--- config.mk ---
export PLATFORM = asap7
export DESIGN_NAME = event_fifo
export DESIGN_NICKNAME = d
export VERILOG_FILES = /design/src/rtl/event_fifo.sv
export SDC_FILE = /design/constraint.sdc
export NUM_CORES = 1
export LEC_CHECK = 0
export BUFFER_PORTS_ARGS = -buffer_cell BUFx4_ASAP7_75t_R
export CAP_MARGIN = 20
export CORE_AREA = 1.2 1.2 34.2 27.9
export CORNER = TC
export DETAILED_ROUTE_END_ITERATION = 8
export DIE_AREA = 0 0 35.4 29.1
export PLACE_DENSITY = 0.7
export SLEW_MARGIN = 25
export SYNTH_ARGS = -nofsm -noshare
export SYNTH_HDL_FRONTEND = slang
export SYNTH_SLANG_ARGS = --single-unit
--- constraint.sdc ---
# times in ps, capacitances in fF
create_clock -name clk -period 520 [get_ports clk]
set_input_delay 26 -clock clk [delete_from_list [all_inputs] [get_ports clk]]
set_output_delay 26 -clock clk [all_outputs]
set_load 2 [all_outputs]
--- src/rtl/event_fifo.sv ---
// event_fifo: first-word-fall-through event FIFO with drop counter and soft flush.
// Define EVENT_FIFO_IRQ_EN to enable the hysteresis fill-level interrupt (irq ties to 0 otherwise).
module event_fifo #(
    parameter int FIFO_AWIDTH = 4,
    parameter int RF_WIDTH    = 32
) (
    input  logic                   clk,
    input  logic                   rst,
    input  logic                   evt_valid,
    input  logic [RF_WIDTH-1:0]    evt_data,
    output logic                   evt_ready,
    input  logic                   fifo_rst_n,
    input  logic                   fifo_rd_en,
    output logic [RF_WIDTH-1:0]    fifo_rd_data,
    output logic [FIFO_AWIDTH-1:0] fifo_numel,
    input  logic [FIFO_AWIDTH-1:0] irq_assert_thresh,
    input  logic [FIFO_AWIDTH-1:0] irq_deassert_thresh,
    output logic                   irq,
    output logic [15:0]            drop_cnt
);
    localparam logic [FIFO_AWIDTH-1:0] CAP = '1;

    logic [RF_WIDTH-1:0]    mem [2**FIFO_AWIDTH];
    logic [FIFO_AWIDTH-1:0] wptr, rptr;
    logic                   wr, pop;

    // One slot is sacrificed so the pointer difference is the occupancy.
    assign fifo_numel   = wptr - rptr;
    assign evt_ready    = fifo_numel != CAP;
    assign wr           = evt_valid && evt_ready;
    assign pop          = fifo_rd_en && fifo_numel != '0;
    assign fifo_rd_data = mem[rptr];

    always_ff @(posedge clk) begin
        if (rst || !fifo_rst_n) begin
            wptr     <= '0;
            rptr     <= '0;
            drop_cnt <= '0;
        end else begin
            if (wr) wptr <= wptr + 1'b1;
            if (pop) rptr <= rptr + 1'b1;
            if (evt_valid && !evt_ready && drop_cnt != 16'hFFFF) drop_cnt <= drop_cnt + 16'd1;
        end
    end

    always_ff @(posedge clk) begin
        if (!rst && fifo_rst_n && wr) mem[wptr] <= evt_data;
    end

`ifdef EVENT_FIFO_IRQ_EN
    always_ff @(posedge clk) begin
        if (rst || !fifo_rst_n) irq <= 1'b0;
        else if (irq_assert_thresh != '0 && fifo_numel >= irq_assert_thresh) irq <= 1'b1;
        else if (fifo_numel <= irq_deassert_thresh) irq <= 1'b0;
    end
`else
    logic unused_thresh;
    assign unused_thresh = ^{irq_assert_thresh, irq_deassert_thresh};
    assign irq = 1'b0;
`endif
endmodule

==> results.py, run 1 <==
metrics = {
    "critical_path": {
        "crit_path_start_kind": "flop",
        "worstPathCellList": "BUFx12f -> BUFx24 -> OA211x2 -> OR3x1 -> AND3x1 -> AO21x1 -> BUFx4",
        "crit_family": "buffers and inverters",
        "r2r_end": "mem[15][16]",
        "r2r_start": "rptr[0]",
        "crit_fanout": 80,
        "rrSetupSlack_ps": 36,
        "r2r_cells": 11,
        "cp.required_ps": 494,
        "worst-path-buf-inv": 3,
        "endpoint": "fifo_rd_data[18]",
        "end_kind": "output port",
        "cp.depth": 7,
        "cp_slowest_cell": "DFFHQNx3",
        "cpPeakStageDelay_ps": 77,
        "worstPathArrival_ps": 505,
        "crit_type": "flop to output port",
    },
    "synth": {
        "ys_seq_area_share_pct": 40.4,
        "synthCells": 3289,
        "syn_nets": 3335,
        "synthArstFlopShare_pct": 0,
        "synth-seq-cells": 540,
        "ys_types": 40,
        "avgSynthCellArea_um2": 0.118,
        "synthFlopType": "DFFHQNx1",
        "yosysWarnings": 1,
        "netlist_area_um2": 390,
    },
    "power_and_ir_drop": {
        "irDropWorstVdd_mv": 3.16,
        "power_density_mw_per_mm2": 6310,
        "leakage_nw": 431,
    },
    "sta": {
        "timing.final.ws_setup_ps": -10.9,
        "setup_viol": 9,
        "finalHoldViolCount": 0,
        "max_freq_mhz": 1880,
        "holdWs_ps": 5.69,
        "fin_setup_tns_ps": -60.3,
        "finalCritPeriodShare_pct": 102,
        "fin_crit_ps": 531,
        "maxSlewViolCount": 0,
        "skew_ps": 13.0,
        "relSlewSlack_pct": 21.0,
        "worstMarginPinSlew_ps": 253,
    },
    "global_route": {
        "grt_pass1_wl_mm": 14.2,
        "grt_pass1_vias": 24653,
        "grt_start_max_net_pins": 116,
        "grt_util_all_layers_pct": 10.7,
        "overflow": 0,
    },
    "floorplan": {
        "rows": 98,
        "core_area_um2": 872,
        "die_area_mm2": 0.00103,
        "die_x_um": 35.4,
        "die_y_um": 29.1,
        "ios": 99,
        "start_util_pct": 44.7,
    },
    "routing": {
        "m4_length_mm": 1.29,
        "drcViolationCount": 0,
        "top_layer": "M5",
        "routed_wl_mm": 9.69,
        "avgRoutedWirePerCell_um": 2.76,
        "first_pass_iters": 4,
        "first_iter_violations": 774,
        "antenna_left": 0,
        "vias": 29015,
        "routed-wl-m3_mm": 4.40,
        "routedLengthm2_mm": 3.87,
        "vias_per_cell": 8.27,
    },
    "clock_network": {
        "cts_num_sinks": 540,
        "clock_latency_ps": 105,
        "ctsRootBufferMaster": "BUFx8",
        "numCtsBuffers": 28,
        "clkSlewWorstSetupHoldPaths_ps": 20,
        "tritoncts": "built",
        "cts_buffer_depth": 3,
        "h-tree-depth": 1,
    },
    "cells_and_area": {
        "antenna_cells": 0,
        "synthToLayoutAreaGrowth_pct": 5.09,
        "drive_gt1_share_pct": 25.4,
        "nets": 3287,
        "nFillCells": 4404,
    },
    "run_status": {
        "violations": "setup timing",
        "status": "finished with violations",
    },
    "place": {
        "hpwl_mm": 5.29,
        "portBuffers": 89,
        "gp_congestion": 0.550,
    },
    "worst_hold_path": {
        "hold_class": "primary input to flop",
    },
    "job": {
        "cap_violations": 0,
    },
}
[cells in the mapped netlist (2+ instances only)]
master | number | share of area, %
AND2x2 | 11 | 0.25
AND3x1 | 406 | 9.1
AND4x1 | 132 | 3.5
AND5x1 | 5 | 0.15
AO21x1 | 427 | 9.6
AO21x2 | 191 | 5.0
AO31x2 | 3 | 0.18
AOI211x1 | 2 | 0.090
AOI21x1 | 6 | 0.18
BUFx2 | 267 | 5.0
BUFx3 | 22 | 0.49
BUFx4f | 14 | 0.42
BUFx6f | 14 | 0.52
DFFHQNx1 | 540 | 40
INVx1 | 516 | 5.8
NAND2x1 | 275 | 6.2
NAND3x2 | 4 | 0.30
NOR2x1 | 35 | 0.79
NOR3x1 | 2 | 0.082
OA211x2 | 230 | 6.9
OA21x2 | 71 | 1.9
OA31x2 | 7 | 0.39
OAI21x1 | 3 | 0.090
OR3x1 | 75 | 1.7
OR4x1 | 7 | 0.18
OR5x1 | 5 | 0.15
XNOR2x2 | 4 | 0.16
XOR2x2 | 3 | 0.12
[final cells by class]
class | instances | area, µm² | area share, %
clock buffer | 46 | 12.8 | 3.12
clock inverter | 6 | 0.860 | 0.210
inverter | 519 | 22.9 | 5.58
multi-input combinational | 1911 | 184 | 44.9
sequential | 540 | 158 | 38.5
tap | 246 | 7.17 | 1.75
tie | 1 | 0.0437 | 0.0107
timing repair buffer | 240 | 24.2 | 5.92
[cells in the final DEF, fill, tap and decap left out, drive strengths merged]
| master | instances |
|---|---|
| AND2 | 11 |
| AND3 | 406 |
| AND4 | 132 |
| AND5 | 5 |
| AO21 | 618 |
| AO211 | 1 |
| AO222 | 1 |
| AO31 | 3 |
| AOI21 | 6 |
| AOI211 | 2 |
| BUF | 286 |
| CKINVDC | 1 |
| DFFHQN | 540 |
| FA | 1 |
| INV | 524 |
| NAND2 | 275 |
| NAND3 | 5 |
| NOR2 | 35 |
| NOR3 | 2 |
| OA21 | 71 |
| OA211 | 230 |
| OA222 | 1 |
| OA31 | 7 |
| OAI21 | 3 |
| OR2 | 1 |
| OR3 | 75 |
| OR4 | 7 |
| OR5 | 5 |
| TIELO | 1 |
| XNOR2 | 5 |
| XOR2 | 3 |
[metal layers]
metal / GRT usage (%) / vias up
M3: 20.5 / 2100
M6: 0 / 0
M4: 2.29 / 143
M5: 0.933 / 0
M7: 0 / -
M2: 28.5 / 15839
M1: - / 10933
[tightest hold or removal path: stages]
cell and delay, ps:
BUFx2 13, BUFx4 29, AND3x1 31, AOI21x1 10, OA21x2 16
[sequential cells by signal, summed over array words and instances (netlist names), named ones only]
| signal | cells |
|---|---|
| drop_cnt | 16 |
| mem | 512 |
| rptr | 4 |
| wptr | 4 |
[report_power, final]
group	internal [W]	total [W]	switching, W	leakage [nW]
registers	0.00129	0.00131	0.0000208	119
clock network	0.000529	0.000978	0.000449	20.8
logic	0.000149	0.000295	0.000145	291
[repair_timing]
item,4_1_cts,5_1_grt
endpoints found under the setup margin,0,23
hold endpoints to repair,532,0
hold buffers,73,0
resized for setup,0,10
setup buffers,0,0
[logic make-up (layout without fill, tap and decap cells)]
kind of cell    Yosys count  after routing  share of synthesized area [%]
compound gates          943            943                           24.4
xor+xnor                  8              8                          0.333
fa+ha+maj                 1              1                         0.0524
buf+inv                 837            811                           12.4
flops                   540            540                           40.4
other cells               1              1                         0.0112
simple gates            959            959                           22.4
[per-stage QoR]
stage	util, %	cells	total power (W)	instance area, µm²	setup slack [ps]
finish	47.0	3509	0.00259	409	-10.9
global route	47.0	3509	0.00263	409	-27.7
CTS	46.8	3507	0.00259	408	2.26
detailed placement	44.7	3382	0.00164	389	52.0
global placement	44.7	3382	0.00164	389	55.6
floorplan	-	3289	0.00157	390	122
[worst min path at each step]
stage | start | slack, ps | cells past startpoint | endpoint
floorplan | evt_data[0] | 45 | 2 | mem[0][0]
global placement | drop_cnt[15] | 58 | 1 | drop_cnt[15]
detailed placement | drop_cnt[15] | 58 | 1 | drop_cnt[15]
CTS | evt_valid | 0.7 | 5 | drop_cnt[9]
global route | evt_valid | 3 | 5 | drop_cnt[9]
finish | evt_valid | 6 | 5 | drop_cnt[9]
(Power assumes the default switching activity.)
==> run 2: changes to the inputs <==
--- a/config.mk
+++ b/config.mk
@@ -7,10 +7,10 @@
 export LEC_CHECK = 0
 export BUFFER_PORTS_ARGS = -buffer_cell BUFx4_ASAP7_75t_R
 export CAP_MARGIN = 20
-export CORE_AREA = 1.2 1.2 34.2 27.9
+export CORE_AREA = 2 2 35 28.7
 export CORNER = TC
 export DETAILED_ROUTE_END_ITERATION = 8
-export DIE_AREA = 0 0 35.4 29.1
+export DIE_AREA = 0 0 37 30.7
 export PLACE_DENSITY = 0.7
 export SLEW_MARGIN = 25
 export SYNTH_ARGS = -nofsm -noshare
==> results.py, run 2 (synthesized netlist as in run 1, its figures left out) <==
metrics = {
    "power_and_ir_drop": {
        "leakage_nw": 429,
        "pwr-share-seq_pct": 52.8,
        "combPwrFrac_pct": 11.7,
        "p_clk_share_pct": 35.4,
        "irDropWorstVdd_mv": 2.81,
        "power_density_mw_per_mm2": 6090,
        "p_sw_w": 0.000608,
        "sw_frac_of_total_pct": 24.4,
        "p_int_w": 0.00188,
    },
    "sta": {
        "setup_viol": 6,
        "holdWs_ps": 6.77,
        "timing.final.ws_setup_ps": -21.6,
        "max_freq_mhz": 1850,
        "finalCritPeriodShare_pct": 104,
        "relSlewSlack_pct": 18.0,
        "grt_setup_unrepaired": "no",
        "skew_ps": 9.71,
        "worstMarginPinSlew_ps": 262,
        "finalHoldViolCount": 0,
        "fin_crit_ps": 542,
        "maxSlewViolCount": 0,
    },
    "critical_path": {
        "worstPathArrival_ps": 516,
        "crit_fanout": 93,
        "cp.required_ps": 494,
        "end_kind": "output port",
        "crit_path_start_kind": "flop",
        "crit_type": "flop to output port",
    },
    "cells_and_area": {
        "drive_gt1_share_pct": 25.6,
        "synthToLayoutAreaGrowth_pct": 4.84,
        "final_common_cell": "DFFHQNx1",
        "top_register": "mem",
        "top_regs": "mem (512), drop_cnt (16)",
        "antenna_cells": 0,
        "nFillCells": 4364,
        "layout.cells.non_filler": 3516,
        "nets": 3294,
        "layout.cells.most_common_list": "DFFHQNx1, INVx1, AO21x1",
        "largest_register_ffs": 512,
    },
    "global_route": {
        "grt_pass1_wl_mm": 14.1,
        "grt_pass1_vias": 24471,
        "grt_start_max_net_pins": 131,
        "overflow": 0,
        "grt_util_all_layers_pct": 9.64,
    },
    "floorplan": {
        "start_util_pct": 44.7,
        "rows": 98,
        "core_area_um2": 872,
        "ios": 99,
        "die_y_um": 30.7,
        "die_area_mm2": 0.00114,
        "die_x_um": 37,
    },
    "run_status": {
        "status": "finished with violations",
        "violations": "setup timing",
    },
    "routing": {
        "first_iter_violations": 784,
        "top_layer": "M6",
        "antenna_left": 0,
        "avgRoutedWirePerCell_um": 2.71,
        "routedLengthm2_mm": 3.81,
        "first_pass_iters": 4,
        "routed_wl_mm": 9.53,
        "routed-wl-m3_mm": 4.31,
        "m4_length_mm": 1.25,
        "vias_per_cell": 8.23,
        "drcViolationCount": 0,
        "vias": 28930,
    },
    "clock_network": {
        "clkSlewWorstSetupHoldPaths_ps": 19,
        "cts_buffer_depth": 3,
        "tritoncts": "built",
        "numCtsBuffers": 29,
        "ctsRootBufferMaster": "BUFx8",
        "clock_latency_ps": 101,
        "h-tree-depth": 1,
        "cts_num_sinks": 540,
    },
    "place": {
        "dp.cells": 3382,
        "hpwl_mm": 5.29,
        "gp_congestion": 0.555,
        "portBuffers": 89,
    },
    "worst_hold_path": {
        "hold_class": "primary input to flop",
    },
    "job": {
        "cap_violations": 0,
    },
}
-- run 2: cell types whose count changed in the layout (fill, tap and decap cells not counted), sizes merged --
cell | before | now
INV | 524 | 528
BUF | 286 | 288
CKINVDC | 1 | 2
-- run 2: stage by stage --
step	total power (W)	setup TNS [ps]	instance area [µm²]	setup slack, ps	util (%)
after floorplan	0.00157	0	390	122	-
after global placement	0.00164	0	389	51.6	44.7
after detailed placement	0.00164	0	389	49.5	44.7
after CTS	0.00249	0	407	10.8	46.7
after global routing	0.00254	0	408	2.07	46.9
final	0.00249	-68.6	408	-21.6	46.9
-- run 2: metal layers --
layer	global-route usage, %	vias to the layer above
M1	-	10946
M2	25.0	15793
M3	18.5	2049
M4	2.36	140
M5	1.04	2
M6	0	0
M7	0	-
-- run 2: worst paths after layout --
path	start	to	slack, ps	cells past startpoint
hold reg to reg	drop_cnt[15]	drop_cnt[15]	56	1
hold / removal	evt_data[19]	mem[13][19]	7	5
setup reg to reg	rptr[0]	mem[12][12]	33	10
setup / recovery	flop	fifo_rd_data[21]	-22	6
-- run 2: worst max-delay path, cell delays in order, from the launching register on --
cell	delay, ps
DFFHQNx3	86
BUFx6f	42
OA211x2	97
OA21x2	27
AO21x1	27
AO21x1	26
BUFx4	30
-- run 2: what timing repair did --
action,CTS,global route
setup buffers,0,2
hold buffers,76,0
hold endpoints to repair,530,0
setup endpoints to repair,0,7
gates resized for setup,0,0
-- run 2: power by group through the flow --
stage                     Sequential, W  Combinational [W]  Clock (W)
after detailed placement        0.00136           0.000279          0
after floorplan                 0.00136           0.000216          0
final                           0.00131           0.000292   0.000881
after CTS                       0.00132           0.000291   0.000882
after global routing            0.00131           0.000306   0.000916
after global placement          0.00136           0.000278          0
-- run 2: layout make-up --
| type | instances | area (µm²) | area share, % |
|---|---|---|---|
| Tie cell | 1 | 0.0437 | 0.0107 |
| Timing Repair Buffer | 246 | 24.8 | 6.07 |
| Clock buffer | 42 | 10.7 | 2.62 |
| Multi-Input combinational cell | 1911 | 184 | 45.0 |
| Inverter | 519 | 22.9 | 5.60 |
| Sequential cell | 540 | 158 | 38.6 |
| Tap cell | 246 | 7.17 | 1.76 |
| Clock inverter | 11 | 1.40 | 0.343 |
==> run 3: changes to the inputs <==
--- a/config.mk
+++ b/config.mk
@@ -5,13 +5,15 @@
 export SDC_FILE = /design/constraint.sdc
 export NUM_CORES = 1
 export LEC_CHECK = 0
+export ABC_AREA = 1
 export BUFFER_PORTS_ARGS = -buffer_cell BUFx4_ASAP7_75t_R
 export CAP_MARGIN = 20
-export CORE_AREA = 2 2 35 28.7
+export CORE_AREA = 2 2 38.2 31.2
 export CORNER = TC
+export CTS_CLUSTER_DIAMETER = 50
 export DETAILED_ROUTE_END_ITERATION = 8
-export DIE_AREA = 0 0 37 30.7
-export PLACE_DENSITY = 0.7
+export DIE_AREA = 0 0 40.2 33.2
+export PLACE_DENSITY = 0.72
 export SLEW_MARGIN = 25
 export SYNTH_ARGS = -nofsm -noshare
 export SYNTH_HDL_FRONTEND = slang
==> constraint.sdc (replaced) <==
# times in ps, capacitances in fF
create_clock -name clk -period 490 [get_ports clk]
set_input_delay 24.5 -clock clk [delete_from_list [all_inputs] [get_ports clk]]
set_output_delay 24.5 -clock clk [all_outputs]
set_load 2 [all_outputs]
==> results.py, run 3 <==
metrics = {
    "routing": {
        "routed_wl_mm": 10.1,
        "first_pass_iters": 4,
        "drcViolationCount": 0,
        "first_iter_violations": 524,
        "vias": 31444,
        "avgRoutedWirePerCell_um": 2.57,
        "vias_per_cell": 8.01,
        "antenna_left": 0,
    },
    "global_route": {
        "grt_start_max_net_pins": 94,
        "overflow": 0,
        "grt_pass1_vias": 27824,
        "grt_util_all_layers_pct": 8.82,
        "grt_pass1_wl_mm": 15.4,
    },
    "synth": {
        "synth_top_cells_by_area": "DFFHQNx1, NAND3x1, OAI21x1",
        "synthArstFlopShare_pct": 0,
        "synth_top_area_share_pct": 33.7,
        "synth.most_common_cell": "DFFHQNx1",
        "ys_seq_area_share_pct": 33.7,
        "synth-simple-area-share_pct": 29.5,
        "synthCells": 3682,
        "synth_common_cells": "DFFHQNx1, NAND2x1, OAI21x1",
        "yosys.area.top_type": "DFFHQNx1",
        "synth_comb_area_leader": "simple AND/OR/NAND/NOR gates",
        "avgSynthCellArea_um2": 0.127,
        "netlist_area_um2": 467,
        "ys_types": 31,
        "synthFlopType": "DFFHQNx1",
        "synth-compound-area-share_pct": 25.3,
        "synth_xor_area_share_pct": 0.724,
        "syn_nets": 3728,
        "synth_fa_ha_area_share_pct": 0.0437,
        "synth-seq-cells": 540,
        "yosysWarnings": 1,
    },
    "sta": {
        "fin_crit_ps": 483,
        "finalCritPeriodShare_pct": 98.7,
        "worstMarginPinSlew_ps": 242,
        "setup_viol": 0,
        "maxSlewViolCount": 0,
        "fin_setup_tns_ps": 0,
        "finalHoldViolCount": 0,
        "skew_ps": 12.8,
        "max_freq_mhz": 2070,
        "relSlewSlack_pct": 24.2,
        "grt_setup_unrepaired": "no",
    },
    "power_and_ir_drop": {
        "sw_frac_of_total_pct": 25.8,
        "total_power_w": 0.00275,
        "leakage_nw": 473,
        "power_density_mw_per_mm2": 5610,
        "p_clk_share_pct": 35.8,
        "combPwrFrac_pct": 12.2,
        "pwr-share-seq_pct": 52.0,
        "irDropWorstVdd_mv": 3.03,
        "p_sw_w": 0.000709,
        "p_int_w": 0.00204,
    },
    "cells_and_area": {
        "top_register": "mem",
        "final_common_cell": "DFFHQNx1",
        "drive_gt1_share_pct": 20.2,
        "fin_util_pct": 47.0,
        "layout.cells.non_filler": 3925,
        "top_regs": "mem (512), drop_cnt (16)",
        "nets": 3681,
        "largest_register_ffs": 512,
        "synthToLayoutAreaGrowth_pct": 4.91,
        "antenna_cells": 0,
        "layout.cells.most_common_list": "DFFHQNx1, NAND2x1, OAI21x1",
    },
    "floorplan": {
        "rows": 107,
        "die_y_um": 33.2,
        "die_x_um": 40.2,
        "die_area_mm2": 0.00133,
        "ios": 99,
        "core_area_mm2": 0.00104,
        "start_util_pct": 44.8,
    },
    "worst_hold_path": {
        "min_path_cells": 6,
        "hold_end": "drop_cnt[12]",
        "hold_class": "primary input to flop",
        "worstHoldStart": "fifo_rst_n",
    },
    "critical_path": {
        "cp_slowest_cell": "DFFHQNx3",
        "crit_fanout": 73,
        "crit_path_start_kind": "flop",
        "cpPeakStageDelay_ps": 87,
        "rrSetupSlack_ps": 50,
        "r2r_end": "mem[0][2]",
        "cp.required_ps": 466,
        "crit_type": "flop to output port",
        "end_kind": "output port",
        "cpMostUsedCell": "OA21x2",
        "r2r_start": "rptr[1]",
        "worstPathCellList": "BUFx6f -> OA21x2 -> OA21x2 -> OR3x1 -> AO32x1 -> BUFx4",
        "worstPathArrival_ps": 459,
        "r2r_cells": 11,
    },
    "place": {
        "portBuffers": 89,
        "hpwl_mm": 5.97,
        "dp.cells": 3782,
        "gp_congestion": 0.538,
    },
    "clock_network": {
        "cts_num_sinks": 540,
        "clock_latency_ps": 105,
        "h-tree-depth": 1,
        "cts_buffer_depth": 3,
        "numCtsBuffers": 29,
        "ctsRootBufferMaster": "BUFx8",
        "tritoncts": "built",
        "clkSlewWorstSetupHoldPaths_ps": 18,
    },
    "job": {
        "cap_violations": 0,
    },
    "run_status": {
        "status": "complete, no violations",
    },
}
run 3: cell types whose count changed after synthesis, moves of 52 or more:
cell	before	now
OAI21x1	3	518
NAND2x1	275	527
OA211x2	230	0
AO21x1	427	185
AND4x1	132	1
BUFx3	22	74
AO21x2	191	0
INVx1	516	457
OA21x2	71	309
AND3x1	406	25
NAND3x1	1	439
run 3: cells by family (layout without fill, tap and decap cells):
kind of cell | count (synthesis) | in the layout
AND/OR/NAND/NOR | 1184 | 1184
AO/OA/AOI/OAI | 1099 | 1099
buffers and inverters | 836 | 811
flip-flops | 540 | 540
XOR/XNOR | 21 | 21
adder cells (fa/ha/maj) | 1 | 1
other | 1 | 1
run 3: through the flow:
step / setup WS, ps / instance area (µm²) / hold slack [ps]
final: 6.55 / 490 / 3.56
after global routing: 1.29 / 490 / 0.452
after CTS: 3.19 / 488 / 0.247
after detailed placement: 59.0 / 469 / 51.8
after global placement: 61.8 / 469 / 51.3
after floorplan: 86.5 / 467 / 50.0
run 3: cell type report:
| type | count | area [µm²] |
|---|---|---|
| clock buffer | 45 | 11.7 |
| clock inverter | 8 | 1.15 |
| fill | 5089 | 553 |
| inverter | 458 | 20.5 |
| multi-input combinational | 2305 | 260 |
| sequential | 540 | 158 |
| tap | 268 | 7.81 |
| tie | 1 | 0.0437 |
| timing repair buffer | 300 | 31.8 |
run 3: worst max path at each step:
stage,end,cells past startpoint
3_3_place_gp,mem[0][1],11
4_1_cts,fifo_rd_data[6],8
2_1_floorplan,mem[0][10],12
5_1_grt,fifo_rd_data[12],8
3_5_place_dp,mem[0][1],11
6_report,fifo_rd_data[15],6
run 3: power by group through the flow:
stage / logic [W] / clock network (W) / registers, W
2_1_floorplan: 0.000259 / 0 / 0.00148
3_3_place_gp: 0.000323 / 0 / 0.00148
3_5_place_dp: 0.000324 / 0 / 0.00148
4_1_cts: 0.000337 / 0.000989 / 0.00143
5_1_grt: 0.000351 / 0.00102 / 0.00143
6_report: 0.000335 / 0.000985 / 0.00143
run 3: repair_timing:
item	4_1_cts	5_1_grt
pin swaps	0	1
hold buffers	81	0
setup endpoints to repair	26	20
gates cloned	0	0
setup buffers	2	4
endpoints found under the hold margin	527	0
gates resized for setup	3	11
run 3: worst max-delay path, delay by kind of cell, from the launching register on:
kind	cells	cell delay, ps
buffers and inverters	2	67
AO/OA/AOI/OAI	3	110
AND/OR/NAND/NOR	1	31
flip-flops	1	87
run 3: metal layers:
layer | track usage, % | wire length (µm) | vias to the layer above
M7 | 0 | 0 | -
M6 | 0 | 0 | 0
M5 | 0.991 | 170 | 4
M4 | 1.45 | 1000 | 117
M3 | 17.8 | 4910 | 1671
M2 | 22.3 | 4020 | 17794
M1 | - | - | 11858
